===== config.mk =====
export PLATFORM = ihp-sg13g2
export DESIGN_NAME = step_pulse_gen
export DESIGN_NICKNAME = d
export VERILOG_FILES = /design/src/rtl/step_pulse_gen.sv
export SDC_FILE = /design/constraint.sdc
export NUM_CORES = 1
export LEC_CHECK = 0
export BUFFER_PORTS_ARGS = -buffer_cell sg13g2_buf_4
export CORE_ASPECT_RATIO = 1.5
export CORE_MARGIN = 25
export CORE_UTILIZATION = 50
export CTS_CLUSTER_DIAMETER = 120
export DETAILED_ROUTE_END_ITERATION = 7
export GPL_ROUTABILITY_DRIVEN = 0
export PLACE_DENSITY_LB_ADDON = 0.25
export SYNTH_ARGS = -nofsm -noshare
export SYNTH_HDL_FRONTEND = slang
export SYNTH_SLANG_ARGS = --single-unit

===== constraint.sdc =====
create_clock -name clk -period 1.5 [get_ports clk]
set_clock_uncertainty 0.05 [all_clocks]
set_input_delay 0.15 -clock clk [delete_from_list [all_inputs] [get_ports clk]]
set_output_delay 0.15 -clock clk [all_outputs]
set_load 0.03 [all_outputs]

===== src/rtl/step_pulse_gen.sv =====
// Single-step clock generator for a CPU: a debounced push-button issues one step clock pulse,
// and a free-run level input issues steps at a fixed period.
module step_pulse_gen #(
  parameter int unsigned DEBOUNCE_CYCLES = 5000,
  parameter int unsigned PULSE_CYCLES    = 16,
  parameter int unsigned RUN_PERIOD      = 50000
) (
  input  logic       clk,
  input  logic       reset,
  input  logic       button,
  input  logic       run,
  output logic       step_clk,
  output logic       step_pulse,
  output logic [7:0] step_count,
  output logic       busy
);

  // The shared counter must reach the larger of the debounce and run-period terminal values.
  localparam int unsigned CntMax = (DEBOUNCE_CYCLES > RUN_PERIOD) ? DEBOUNCE_CYCLES : RUN_PERIOD;
  localparam int unsigned CntW   = (CntMax > 1) ? $clog2(CntMax) : 1;
  localparam int unsigned PwW    = (PULSE_CYCLES > 1) ? $clog2(PULSE_CYCLES) : 1;

  localparam logic [CntW-1:0] DbLast  = CntW'(DEBOUNCE_CYCLES - 1);
  localparam logic [CntW-1:0] RunLast = CntW'(RUN_PERIOD - 1);
  localparam logic [PwW-1:0]  PwLast  = PwW'(PULSE_CYCLES - 1);

  typedef enum logic [1:0] {
    StIdle,
    StPressDb,
    StFire,
    StReleaseWait
  } state_e;

  logic            btn_meta_q, btn_s_q;
  logic            run_meta_q, run_s_q;
  state_e          state_q, state_d;
  logic [CntW-1:0] cnt_q, cnt_d;
  logic [PwW-1:0]  pw_q, pw_d;
  logic            from_run_q, from_run_d;
  logic            step_clk_q, step_clk_d;
  logic            step_pulse_q, step_pulse_d;
  logic [7:0]      step_count_q, step_count_d;

  always_ff @(posedge clk or negedge reset) begin
    if (!reset) begin
      btn_meta_q <= 1'b0;
      btn_s_q    <= 1'b0;
      run_meta_q <= 1'b0;
      run_s_q    <= 1'b0;
    end else begin
      btn_meta_q <= button;
      btn_s_q    <= btn_meta_q;
      run_meta_q <= run;
      run_s_q    <= run_meta_q;
    end
  end

  always_comb begin
    state_d    = state_q;
    cnt_d      = cnt_q;
    pw_d       = pw_q;
    from_run_d = from_run_q;

    unique case (state_q)
      StIdle: begin
        if (run_s_q) begin
          if (cnt_q == RunLast) begin
            state_d    = StFire;
            cnt_d      = '0;
            pw_d       = '0;
            from_run_d = 1'b1;
          end else begin
            cnt_d = cnt_q + 1'b1;
          end
        end else begin
          cnt_d = '0;
          if (btn_s_q) begin
            state_d = StPressDb;
          end
        end
      end
      StPressDb: begin
        if (!btn_s_q) begin
          state_d = StIdle;
          cnt_d   = '0;
        end else if (cnt_q == DbLast) begin
          state_d    = StFire;
          cnt_d      = '0;
          pw_d       = '0;
          from_run_d = 1'b0;
        end else begin
          cnt_d = cnt_q + 1'b1;
        end
      end
      StFire: begin
        // Pulse width depends only on pw_q, so input activity cannot alter it.
        if (pw_q == PwLast) begin
          state_d = from_run_q ? StIdle : StReleaseWait;
          pw_d    = '0;
          cnt_d   = '0;
        end else begin
          pw_d = pw_q + 1'b1;
        end
      end
      StReleaseWait: begin
        if (btn_s_q) begin
          cnt_d = '0;
        end else if (cnt_q == DbLast) begin
          state_d = StIdle;
          cnt_d   = '0;
        end else begin
          cnt_d = cnt_q + 1'b1;
        end
      end
      default: begin
        state_d = StIdle;
        cnt_d   = '0;
        pw_d    = '0;
      end
    endcase

    step_clk_d   = (state_d == StFire);
    step_pulse_d = (state_d == StFire) && (state_q != StFire);
    step_count_d = step_count_q + {7'd0, step_pulse_d};
  end

  always_ff @(posedge clk or negedge reset) begin
    if (!reset) begin
      state_q      <= StIdle;
      cnt_q        <= '0;
      pw_q         <= '0;
      from_run_q   <= 1'b0;
      step_clk_q   <= 1'b0;
      step_pulse_q <= 1'b0;
      step_count_q <= 8'd0;
    end else begin
      state_q      <= state_d;
      cnt_q        <= cnt_d;
      pw_q         <= pw_d;
      from_run_q   <= from_run_d;
      step_clk_q   <= step_clk_d;
      step_pulse_q <= step_pulse_d;
      step_count_q <= step_count_d;
    end
  end

  assign step_clk   = step_clk_q;
  assign step_pulse = step_pulse_q;
  assign step_count = step_count_q;
  assign busy       = (state_q != StIdle);

endmodule


Word-level counts from Yosys, hierarchy flattened
Index checks and enable logic that the tools add are counted.
W data, S select, Z words.
{"block": "op_classes", "addsub": 3, "eq_ne": 13, "muxes": 28, "reduce_logical": 7}
{"cell": "$mux W16", "n": 6}
{"cell": "$pmux W16 S4", "n": 1}
{"cell": "$mux W4", "n": 5}
{"cell": "$mux W2", "n": 9}
{"cell": "$add A16 B1 Y16 const B", "n": 1}
{"cell": "$eq A16 B13 Y1 const B", "n": 1}
{"cell": "$eq A16 B16 Y1 const B", "n": 1}
{"cell": "$ne A2 B2 Y1 const B", "n": 6}
{"cell": "$pmux W4 S3", "n": 1}
{"cell": "$reduce_and A5 Y1", "n": 2}
{"cell": "$add A8 B1 Y8", "n": 1}
{"cell": "$pmux W2 S4", "n": 1}
{"cell": "$eq A2 B2 Y1 const B", "n": 3}
{"cell": "$add A4 B1 Y4 const B", "n": 1}
{"cell": "$eq A4 B4 Y1 const B", "n": 1}
{"cell": "$mux W1", "n": 4}
{"cell": "$reduce_bool A2 Y1", "n": 2}
{"cell": "$reduce_bool A3 Y1", "n": 1}
{"cell": "$eq A2 B1 Y1 const B", "n": 1}
{"cell": "$logic_not A2 Y1", "n": 1}
{"cell": "$pmux W1 S2", "n": 1}
{"cell": "$logic_and A1 B1 Y1", "n": 1}
{"block": "word_totals", "regBits": 37, "in_bits": 4, "output_inout_bits": 11}

Depth between registers and ports, before layout
Gate-level depths: netlist of run 1.
{"block": "depth", "word_depth": 7, "ltp_mapped": 7}

Least setup slack after synthesis of run 1
No wires, ideal clock.
{"block": "synth_timing", "path_type": "register -> register", "startpoint": "register cnt_q[0]", "endpoint": "register step_count_q[2] (netlist: step_count[2])", "setup_time_ns": 0.126, "arrival_time_ns": 1.120, "required_ns": 1.324, "setup_slack_ns": 0.204, "stages_incl_launch_ff": 7, "n_path_buf": 1, "path_cell_list": "dfrbpq_1 > nand4_1 > nor4_1 > a22oi_1 > buf_4 > nand3b_1 > xnor2_1"}
{"block": "synth_via", "elab_chain_len": 7, "elab_cells_between_ends": 12}
{"element": "start, declared", "line_no": "37", "text": "logic [CntW-1:0] cnt_q, cnt_d;"}
{"element": "start signal, assigned", "line_no": "138", "text": "cnt_q <= cnt_d;"}
{"element": "$eq A16 B13 Y1 / $eq A16 B16 Y1 (equally long branches)", "line_no": "86, 108, 67"}
{"element": "$mux W2 (on tied branches)", "line_no": "108, 67, 86"}
{"element": "$mux W2 (on tied branches)", "line_no": "106, 66, 83"}
{"element": "$pmux W2 S4 (*)", "line_no": "64", "text": "unique case (state_q)"}
{"element": "$eq A2 B2 Y1 (*)", "line_no": "123", "text": "step_pulse_d = (state_d == StFire) && (state_q != StFire);"}
{"element": "$logic_and A1 B1 Y1 (*)", "line_no": "123"}
{"element": "$add A8 B1 Y8 (*)", "line_no": "124", "text": "step_count_d = step_count_q + {7'd0, step_pulse_d};"}
{"element": "named net step_count_d[2]", "line_no": "42", "text": "logic [7:0] step_count_q, step_count_d;"}
{"element": "end signal, assigned", "line_no": "143", "text": "step_count_q <= step_count_d;"}
{"element": "end, declared", "line_no": "42"}
Mark *: on every way through the listed nets, which the timed path passes. The rest lies on a longest branch.
A chain may end at the register's enable or synchronous reset.

Worst setup path in the final report of run 1
{"block": "layout_timing", "startpoint": "register cnt_q[3]", "endpoint": "register cnt_q[9]"}
{"block": "layout_via", "elab_chain_len": 4, "elab_cells_between_ends": 9}
{"element": "$add A16 B1 Y16 (tied with other cells)", "line_no": "73, 92, 112"}
{"element": "$mux W16 (on tied branches)", "line_no": "86, 108, 67"}
{"element": "$mux W16 (on tied branches)", "line_no": "106, 66, 83"}
{"element": "$pmux W16 S4 (*)", "line_no": "64"}
Every way passes the cells marked *; elsewhere a longest branch is shown, timed or not.

==> flow_metrics.env, run 1 <==
export IMPL_status="completed"
export IMPL_maxSlewHeadroom_pct=90.4
export IMPL_min_delay_path_class="input port to async pin"
export IMPL_crit_path_max_fanout=6
export IMPL_n_antenna_cell=0
export IMPL_chipHeight_um=154
export IMPL_r2r_setup_slack_ns=0.11
export IMPL_register_area_um2=1810
export IMPL_setup_viol=0
export IMPL_rsz0062_at_grt="false"
export IMPL_crit_path_cell_trace="nand4_1 -> buf_1 -> nor4_2 -> nand3_1 -> a221oi_1 -> buf_2 -> nor2_1"
export IMPL_fin_crit_ns=1.39
export IMPL_drc=0
export IMPL_routedWlPerCell_um=22.9
export IMPL_cts_buffers=9
export IMPL_max_stage_delay_ns=0.24
export IMPL_worstRegToRegCells=7
export IMPL_vias_per_cell=6.36
export IMPL_n_fill_cell=397
export IMPL_coreArea_um2=7010
export IMPL_highest_layer="Metal4"
export IMPL_fin_setup_tns_ns=0
export IMPL_syn_to_final_growth_pct=14.6
export IMPL_drv_fanout=0
export IMPL_antenna_found_initial=0
export IMPL_cp_top_family="simple AND/OR/NAND/NOR gates"
export IMPL_synth_area_leaders="dfrbpq_1 50%, xor2_1 4.4%, nand3_1 4.3%"
export IMPL_ys_seq_area_share_pct=50.5
export IMPL_netlist_instances=214
export IMPL_worstPathArrival_ns=1.46
export IMPL_rr_startpoint="cnt_q[3]$_DFFE_PN0P_"
export IMPL_cts_sinks=37
export IMPL_clkTransAtPathRegs_ns=0.04
export IMPL_yosysWarnings=1
export IMPL_max_freq_ghz=0.717
export IMPL_min_period_over_period_pct=92.9
export IMPL_first_global_vias=1660
export IMPL_end_kind="flip-flop"
export IMPL_setup_worst_path_class="flip-flop to flip-flop"
export IMPL_dr_first_iter_drc_count=117
export IMPL_hold_violations=0
export IMPL_wl_metal3_mm=2.21
export IMPL_grt_first_pass_wirelength_mm=9.84
export IMPL_pin_count=15
export IMPL_synth_flop_cell="dfrbpq_1"
export IMPL_drv_slew=0
export IMPL_path_buf_inv=2
export IMPL_rows=27
export IMPL_synth_common_cells="37 x dfrbpq_1, 20 x nand2_1, 18 x nor2_1"
export IMPL_cts_tree="built"
export IMPL_syn_area_um2=3590
export IMPL_dr_total_vias=1646
export IMPL_yosysTopAreaCellShare_pct=50.5
export IMPL_wl_mm=5.93
export IMPL_route_metal4_wl_um=255
export IMPL_clkLatencyLatePin_ns=0.23
export IMPL_worstReg2RegEnd="cnt_q[9]$_DFFE_PN0P_"
export IMPL_grt_max_degree=9
export IMPL_postRouteAntennaNets=0
export IMPL_p_leak_uw=0.195
export IMPL_start_util_pct=51.3
export IMPL_nets=262
export IMPL_synth_cell_types=32
export IMPL_cts_root_buf="buf_4"
export IMPL_num_tap_cells=0
export IMPL_grt_ovfl_total=0
export IMPL_track_usage_pct=4.84
export IMPL_hpwl_mm=4.43
export IMPL_crit_slowest_cell="dfrbpq_1"
export IMPL_wl_metal2_mm=3.46
export IMPL_pwr_density_cell_nw_per_um2=479
export IMPL_fp_dieW_um=119
export IMPL_ir_drop_v=0.00334
export IMPL_dr_pass1_iters=4
export IMPL_synth_nets=218
export IMPL_tightestPinTransition_ns=0.242
export IMPL_required_ns=1.56
export IMPL_synth_seq_cells=37
export IMPL_die_area_um2=18300
export IMPL_clk_path_buf_depth=2
export IMPL_multi_input_area_um2=1680
export IMPL_p_total_uw=1970
export IMPL_yosysMostFrequentCell="dfrbpq_1"
export IMPL_drive_gt1_share_pct=13.5
export IMPL_h_tree_depth=3
export IMPL_portBuffers=14
export IMPL_synth_avg_cell_area_um2=16.8
export IMPL_yosys_area_top_type="dfrbpq_1"
export IMPL_startpoint_type="flip-flop"
export IMPL_max_cap_viol_count=0
## area by class of cell
class                           count  area share [%]
Sequential cell                    37            44.1
Multi-Input combinational cell    161            40.9
Timing Repair Buffer               40            10.3
Clock buffer                        9            3.18
Inverter                            9            1.19
Clock inverter                      3           0.397
## cell families (layout without fill, tap and decap cells)
| kind of cell | after synthesis | in the layout | synth area share (%) |
|---|---|---|---|
| AND/OR/NAND/NOR | 109 | 109 | 28.8 |
| buffers and inverters | 16 | 61 | 2.98 |
| XOR/XNOR | 18 | 18 | 7.28 |
| AO/OA/AOI/OAI | 31 | 31 | 8.94 |
| flip-flops | 37 | 37 | 50.5 |
| multiplexers | 3 | 3 | 1.52 |
## flip-flops by register name (all words and copies together), names as in the netlist
| register | flops |
|---|---|
| run_s_q | 1 |
| btn_meta_q | 1 |
| run_meta_q | 1 |
| pw_q | 4 |
| from_run_q | 1 |
| step_count | 8 |
| cnt_q | 16 |
| state_q | 2 |
| step_clk | 1 |
| btn_s_q | 1 |
| step_pulse | 1 |
## worst reg2reg max path, stage by stage, from the launching register on
cell      delay, ns
dfrbpq_1       0.24
nand4_1        0.18
buf_1          0.16
nor4_2         0.14
nand3_1        0.15
a221oi_1       0.19
buf_2          0.13
nor2_1         0.04
## power breakdown
group | total (uW) | switching, uW | internal (uW)
clock network | 448 | 223 | 225
registers | 1410 | 33.1 | 1380
logic | 105 | 62.1 | 43.3
## worst max-delay path by stage
stage	cells after the start	slack, ns	end	startpoint
3_5_place_dp	6	0.09	step_count[2]$_DFF_PN0_	cnt_q[1]$_DFFE_PN0P_
3_3_place_gp	6	0.10	cnt_q[4]$_DFFE_PN0P_	cnt_q[3]$_DFFE_PN0P_
5_1_grt	6	0.002	step_count[2]$_DFF_PN0_	cnt_q[4]$_DFFE_PN0P_
6_report	7	0.11	cnt_q[9]$_DFFE_PN0P_	cnt_q[3]$_DFFE_PN0P_
2_1_floorplan	6	0.20	step_count[2]$_DFF_PN0_	cnt_q[0]$_DFFE_PN0P_
4_1_cts	6	0.07	cnt_q[6]$_DFFE_PN0P_	cnt_q[3]$_DFFE_PN0P_
## layout by cell type (no fill, tap or decap), drive strengths merged, types with 2 or more instances in the layout
| cell type | synthesis | routed |
|---|---|---|
| nand2 | 20 | 20 |
| nand3 | 17 | 17 |
| nor2 | 19 | 19 |
| inv | 9 | 12 |
| nand2b | 7 | 7 |
| xor2 | 11 | 11 |
| nor3 | 6 | 6 |
| o21ai | 12 | 12 |
| nor4 | 6 | 6 |
| a21o | 6 | 6 |
| nor2b | 4 | 4 |
| and4 | 4 | 4 |
| dfrbpq | 37 | 37 |
| a221oi | 2 | 2 |
| mux2 | 3 | 3 |
| a21oi | 10 | 10 |
| xnor2 | 7 | 7 |
| nand4 | 12 | 12 |
| nand3b | 2 | 2 |
| buf | 7 | 47 |
| dlygate4sd3 | 0 | 2 |
| or2 | 4 | 4 |
| and2 | 5 | 5 |
## per-layer routing
layer   up-vias  track usage [%]
Metal2      725             13.6
Metal1      874                -
Metal5        -                0
Metal4        0            0.229
Metal3       47             6.38
## what timing repair did
| item | CTS | global route |
|---|---|---|
| setup endpoints to repair | 0 | 16 |
| setup buffers | 0 | 5 |
| hold buffers | 2 | 0 |
| hold endpoints to repair | 2 | 0 |
| gates resized for setup | 0 | 1 |
## through the flow
stage | hold slack (ns) | area (um2) | setup WS, ns | cells | util, %
6_report | 0.0812 | 4110 | 0.106 | 259 | 58.7
5_1_grt | 0.0667 | 4110 | 0.00163 | 259 | 58.7
4_1_cts | 0.0784 | 4060 | 0.0718 | 254 | 58.0
3_5_place_dp | 0.140 | 3880 | 0.0902 | 240 | 55.4
3_3_place_gp | 0.137 | 3880 | 0.102 | 240 | 55.4
2_1_floorplan | 0.132 | 3590 | 0.204 | 214 | -
Note: power is estimated with default switching activity, not from simulation.
==> inputs of run 2 (changes only) <==
==> constraint.sdc (replaced) <==
create_clock -name clk -period 1.55 [get_ports clk]
set_clock_uncertainty 0.05 [all_clocks]
set_input_delay 0.155 -clock clk [delete_from_list [all_inputs] [get_ports clk]]
set_output_delay 0.155 -clock clk [all_outputs]
set_load 0.03 [all_outputs]
==> run 2 against run 1 <==
Effect of this change: global-route usage down 0.095 points; sequential share of layout area up 0.75 points; via count down 2.5%; clock power down 4.9%; combinational power down 16%; critical path type unchanged.
==> flow_metrics.env, run 2 (synthesized netlist as in run 1, its figures left out) <==
export IMPL_hold_slack_ns=0.0873
export IMPL_drc=0
export IMPL_final_cell_mix="37 x dfrbpq_1, 23 x buf_4, 20 x nand2_1"
export IMPL_worst_slack_ns=0.132
export IMPL_p_total_uw=1890
export IMPL_num_tap_cells=0
export IMPL_max_cap_viol_count=0
export IMPL_setup_viol=0
export IMPL_n_antenna_cell=0
export IMPL_startpoint_type="flip-flop"
export IMPL_cts_resized=0
export IMPL_r2r_setup_slack_ns=0.13
export IMPL_wl_mm=5.81
export IMPL_cts_buffers=9
export IMPL_power_switching_uw=294
export IMPL_fin_crit_ns=1.42
export IMPL_min_delay_path_class="input port to async pin"
export IMPL_routedWlPerCell_um=23.1
export IMPL_dr_total_vias=1605
export IMPL_track_usage_pct=4.75
export IMPL_min_period_over_period_pct=91.5
export IMPL_vias_per_cell=6.37
export IMPL_rsz0062_at_grt="false"
export IMPL_first_global_vias=1582
export IMPL_end_kind="flip-flop"
export IMPL_largest_reg_flops=16
export IMPL_cp_top_family="simple AND/OR/NAND/NOR gates"
export IMPL_cts_root_buf="buf_4"
export IMPL_drv_slew=0
export IMPL_ir_drop_v=0.00596
export IMPL_fp_dieW_um=119
export IMPL_grt_first_pass_wirelength_mm=9.53
export IMPL_fin_setup_tns_ns=0
export IMPL_clk_path_buf_depth=2
export IMPL_worstRegToRegCells=6
export IMPL_antenna_found_initial=0
export IMPL_hpwl_mm=4.47
export IMPL_mostFrequentLayoutCell="dfrbpq_1"
export IMPL_post_route_util_pct=57.7
export IMPL_pin_count=15
export IMPL_clkTransAtPathRegs_ns=0.04
export IMPL_tightestPinTransition_ns=0.245
export IMPL_p_int_uw=1590
export IMPL_p_leak_uw=0.207
export IMPL_syn_to_final_growth_pct=12.6
export IMPL_max_freq_ghz=0.705
export IMPL_dp_worst_setup_slack_ns=0.110
export IMPL_path_buf_inv=1
export IMPL_crit_path_cell_trace="nand3_1 -> nor4_2 -> a22oi_1 -> buf_1 -> nor2_1 -> xor2_1"
export IMPL_combPwrFrac_pct=4.6
export IMPL_nets=255
export IMPL_worstReg2RegEnd="step_count[6]$_DFF_PN0_"
export IMPL_netSwitchingFraction_pct=15.6
export IMPL_drive_gt1_share_pct=13.1
export IMPL_power_frac_clock_pct=22.6
export IMPL_required_ns=1.59
export IMPL_chipHeight_um=154
export IMPL_worstPathArrival_ns=1.46
export IMPL_rows=27
export IMPL_pwr_density_cell_nw_per_um2=466
export IMPL_drv_fanout=0
export IMPL_coreArea_um2=7010
export IMPL_start_util_pct=51.3
export IMPL_seq_power_share_pct=72.8
export IMPL_grt_ovfl_total=0
export IMPL_crit_slowest_cell="nor4_2"
export IMPL_die_area_um2=18300
export IMPL_postRouteAntennaNets=0
export IMPL_dr_pass1_iters=4
export IMPL_hold_violations=0
export IMPL_cts_tree="built"
export IMPL_h_tree_depth=3
export IMPL_setup_worst_path_class="flip-flop to flip-flop"
export IMPL_cts_sinks=37
export IMPL_clkLatencyLatePin_ns=0.22
export IMPL_largest_register="cnt_q"
export IMPL_crit_path_max_fanout=8
export IMPL_status="completed"
export IMPL_dr_first_iter_drc_count=111
export IMPL_rr_startpoint="cnt_q[0]$_DFFE_PN0P_"
export IMPL_max_stage_delay_ns=0.28
export IMPL_grt_max_degree=9
export IMPL_portBuffers=14
export IMPL_maxSlewHeadroom_pct=90.2
==> run 2: changes by cell type in the layout (fill, tap and decap cells not counted), sizes merged <==
cell | previous run | this run
buf | 47 | 40
==> run 2: area by class of cell <==
class	count	area, um2
clock buffers	9	131
inverters	9	49.0
fillers	362	2960
flip-flops and latches	37	1810
multi-input cells	161	1670
repair buffers	33	365
clock inverters	3	16.3
==> run 2: repair_timing <==
item                                    4_1_cts  5_1_grt
setup buffers                                 0        1
endpoints found under the setup margin        0        4
hold endpoints to repair                      2        0
hold buffers                                  2        0
==> run 2: metal layers <==
| metal | share of wire (%) | wire length, um | vias up | track usage [%] |
|---|---|---|---|---|
| Metal1 | - | - | 853 | - |
| Metal2 | 56 | 3250 | 716 | 13.1 |
| Metal3 | 38 | 2230 | 34 | 6.56 |
| Metal4 | 5.3 | 305 | 2 | 0.102 |
| Metal5 | 0.38 | 22 | - | 0 |
==> run 2: worst max-delay path by stage <==
stage                              start                      end  slack (ns)  depth (start not counted)
global route        cnt_q[0]$_DFFE_PN0P_  step_count[6]$_DFF_PN0_        0.02                          6
global placement    cnt_q[0]$_DFFE_PN0P_    cnt_q[15]$_DFFE_PN0P_        0.14                          6
floorplan           cnt_q[0]$_DFFE_PN0P_  step_count[2]$_DFF_PN0_        0.25                          6
finish              cnt_q[0]$_DFFE_PN0P_  step_count[6]$_DFF_PN0_        0.13                          6
detailed placement  cnt_q[0]$_DFFE_PN0P_     cnt_q[4]$_DFFE_PN0P_        0.11                          6
CTS                 cnt_q[3]$_DFFE_PN0P_     cnt_q[4]$_DFFE_PN0P_         0.1                          6
==> run 2: through the flow <==
stage | area [um2] | cells
finish | 4040 | 252
global route | 4040 | 252
CTS | 4040 | 251
detailed placement | 3860 | 237
global placement | 3860 | 237
floorplan | 3590 | 214
==> run 2: power groups by stage <==
stage,sequential (uW),combinational [uW],clock [uW]
after CTS,1370,87.0,442
after floorplan,1380,51.8,0
after global routing,1380,100,484
after detailed placement,1390,84.5,0
after global placement,1380,81.7,0
final,1370,87.7,426
==> inputs of run 3 (changes only) <==
==> constraint.sdc (replaced) <==
create_clock -name clk -period 1.55 [get_ports clk]
set_clock_uncertainty 0.05 [all_clocks]
set_input_delay 0.31 -clock clk [delete_from_list [all_inputs] [get_ports clk]]
set_output_delay 0.31 -clock clk [all_outputs]
set_load 0.03 [all_outputs]
==> run 3 against run 2 <==
Effect of this change: worst hold slack gained 0.042 ns; clock power is essentially flat; maximum frequency grew 0.77%.
==> flow_metrics.env, run 3 (synthesized netlist as in run 1, its figures left out) <==
export IMPL_dr_first_iter_drc_count=112
export IMPL_grt_max_degree=9
export IMPL_path_buf_inv=2
export IMPL_nets=255
export IMPL_worstPathArrival_ns=1.46
export IMPL_fp_dieW_um=119
export IMPL_startpoint_type="flip-flop"
export IMPL_final_cell_mix="37 x dfrbpq_1, 23 x buf_4, 20 x nand2_1"
export IMPL_num_tap_cells=0
export IMPL_cts_tree="built"
export IMPL_max_stage_delay_ns=0.25
export IMPL_status="completed"
export IMPL_chipHeight_um=154
export IMPL_postRouteAntennaNets=0
export IMPL_drc=0
export IMPL_dr_total_vias=1655
export IMPL_crit_path_cell_trace="nand4_1 -> buf_1 -> nor4_2 -> nand3_1 -> a221oi_1 -> buf_2 -> nor2_1"
export IMPL_clkLatencyLatePin_ns=0.22
export IMPL_crit_path_max_fanout=8
export IMPL_track_usage_pct=4.80
export IMPL_largest_register="cnt_q"
export IMPL_grtUsagemetal4_pct=0.102
export IMPL_fin_setup_tns_ns=0
export IMPL_pin_count=15
export IMPL_holdPathStages=1
export IMPL_wl_mm=5.79
export IMPL_first_global_vias=1614
export IMPL_placed_area_um2=3860
export IMPL_required_ns=1.60
export IMPL_cp_top_family="simple AND/OR/NAND/NOR gates"
export IMPL_n_fill_cell=372
export IMPL_hold_violations=0
export IMPL_max_freq_ghz=0.711
export IMPL_crit_slowest_cell="dfrbpq_1"
export IMPL_coreArea_um2=7010
export IMPL_n_antenna_cell=0
export IMPL_cts_sinks=37
export IMPL_worstRegToRegCells=7
export IMPL_drv_fanout=0
export IMPL_drv_slew=0
export IMPL_setup_worst_path_class="flip-flop to flip-flop"
export IMPL_ir_drop_v=0.00406
export IMPL_grt_ovfl_total=0
export IMPL_dp_worst_setup_slack_ns=0.105
export IMPL_largest_reg_flops=16
export IMPL_rsz0062_at_grt="false"
export IMPL_pwr_density_cell_nw_per_um2=466
export IMPL_syn_to_final_growth_pct=12.5
export IMPL_busiest_layer="Metal2"
export IMPL_grt_util_metal3_pct=6.42
export IMPL_cts_buffers=9
export IMPL_hpwl_mm=4.43
export IMPL_dr_pass1_iters=4
export IMPL_end_kind="flip-flop"
export IMPL_maxSlewHeadroom_pct=90.0
export IMPL_p_leak_uw=0.206
export IMPL_tightestPinTransition_ns=0.252
export IMPL_final_area_um2=4040
export IMPL_min_period_over_period_pct=90.8
export IMPL_start_util_pct=51.3
export IMPL_worstSetupPathDepth=7
export IMPL_worst_slack_ns=0.143
export IMPL_ctsHoldBuffers=0
export IMPL_antenna_found_initial=0
export IMPL_fin_crit_ns=1.41
export IMPL_max_cap_viol_count=0
export IMPL_cts_root_buf="buf_4"
export IMPL_h_tree_depth=3
export IMPL_rows=27
export IMPL_die_area_um2=18300
export IMPL_clk_path_buf_depth=2
export IMPL_setup_viol=0
export IMPL_post_route_util_pct=57.7
export IMPL_min_delay_path_class="input port to flip-flop"
export IMPL_metal2_usage_pct=13.5
export IMPL_hold_slack_ns=0.129
export IMPL_drive_gt1_share_pct=14.3
export IMPL_mostFrequentLayoutCell="dfrbpq_1"
export IMPL_portBuffers=14
export IMPL_vias_per_cell=6.57
export IMPL_routedWlPerCell_um=23.0
export IMPL_clkTransAtPathRegs_ns=0.04
export IMPL_grt_first_pass_wirelength_mm=9.58
run 3: cell types whose count changed in the layout (fill, tap and decap cells not counted), sizes merged:
cell,change
dlygate4sd3,-2
buf,+2
run 3: cell type report:
class,count,area (um2),area share [%]
Multi-Input combinational cell,161,1680,41.6
Inverter,9,49.0,1.21
Clock inverter,3,16.3,0.404
Clock buffer,9,131,3.23
Sequential cell,37,1810,44.9
Timing Repair Buffer,33,350,8.67
run 3: layer usage:
metal   up-vias  wire (um)
Metal5        -          0
Metal4        0        352
Metal2      736       3140
Metal1      859          -
Metal3       60       2300
run 3: final timing paths:
| path | start | to | slack, ns |
|---|---|---|---|
| worst max-delay path | cnt_q[0]$_DFFE_PN0P_ | cnt_q[4]$_DFFE_PN0P_ | 0.14 |
| worst min-delay path | run | run_meta_q$_DFF_PN0_ | 0.13 |
| worst max register to register | cnt_q[0]$_DFFE_PN0P_ | cnt_q[4]$_DFFE_PN0P_ | 0.14 |
| worst min register to register | run_meta_q$_DFF_PN0_ | run_s_q$_DFF_PN0_ | 0.15 |
| max in group asynchronous | reset | cnt_q[8]$_DFFE_PN0P_ | 0.85 |
| min in group asynchronous | reset | pw_q[3]$_DFFE_PN0P_ | 0.25 |
run 3: worst register-to-register path, delay by kind of cell, from the launching register on:
family / cells / stage delay (ns)
and+or+nand+nor: 4 / 0.54
buffers and inverters: 2 / 0.28
DFF: 1 / 0.25
AOI/OAI and AO/OA: 1 / 0.18
run 3: per-stage QoR:
stage / cells / total power (uW)
global placement: 238 / 1470
detailed placement: 238 / 1470
CTS: 250 / 1900
floorplan: 214 / 1430
finish: 252 / 1880
global route: 252 / 1960
run 3: power by group:
group / switching (uW) / internal [uW]
logic: 48.2 / 36.6
clock network: 208 / 218
registers: 34.8 / 1340
total: 291 / 1590
run 3: what timing repair did:
item / in CTS / in global routing
setup endpoints to repair: 0 / 7
gates resized for setup: 0 / 1
setup buffers: 0 / 2
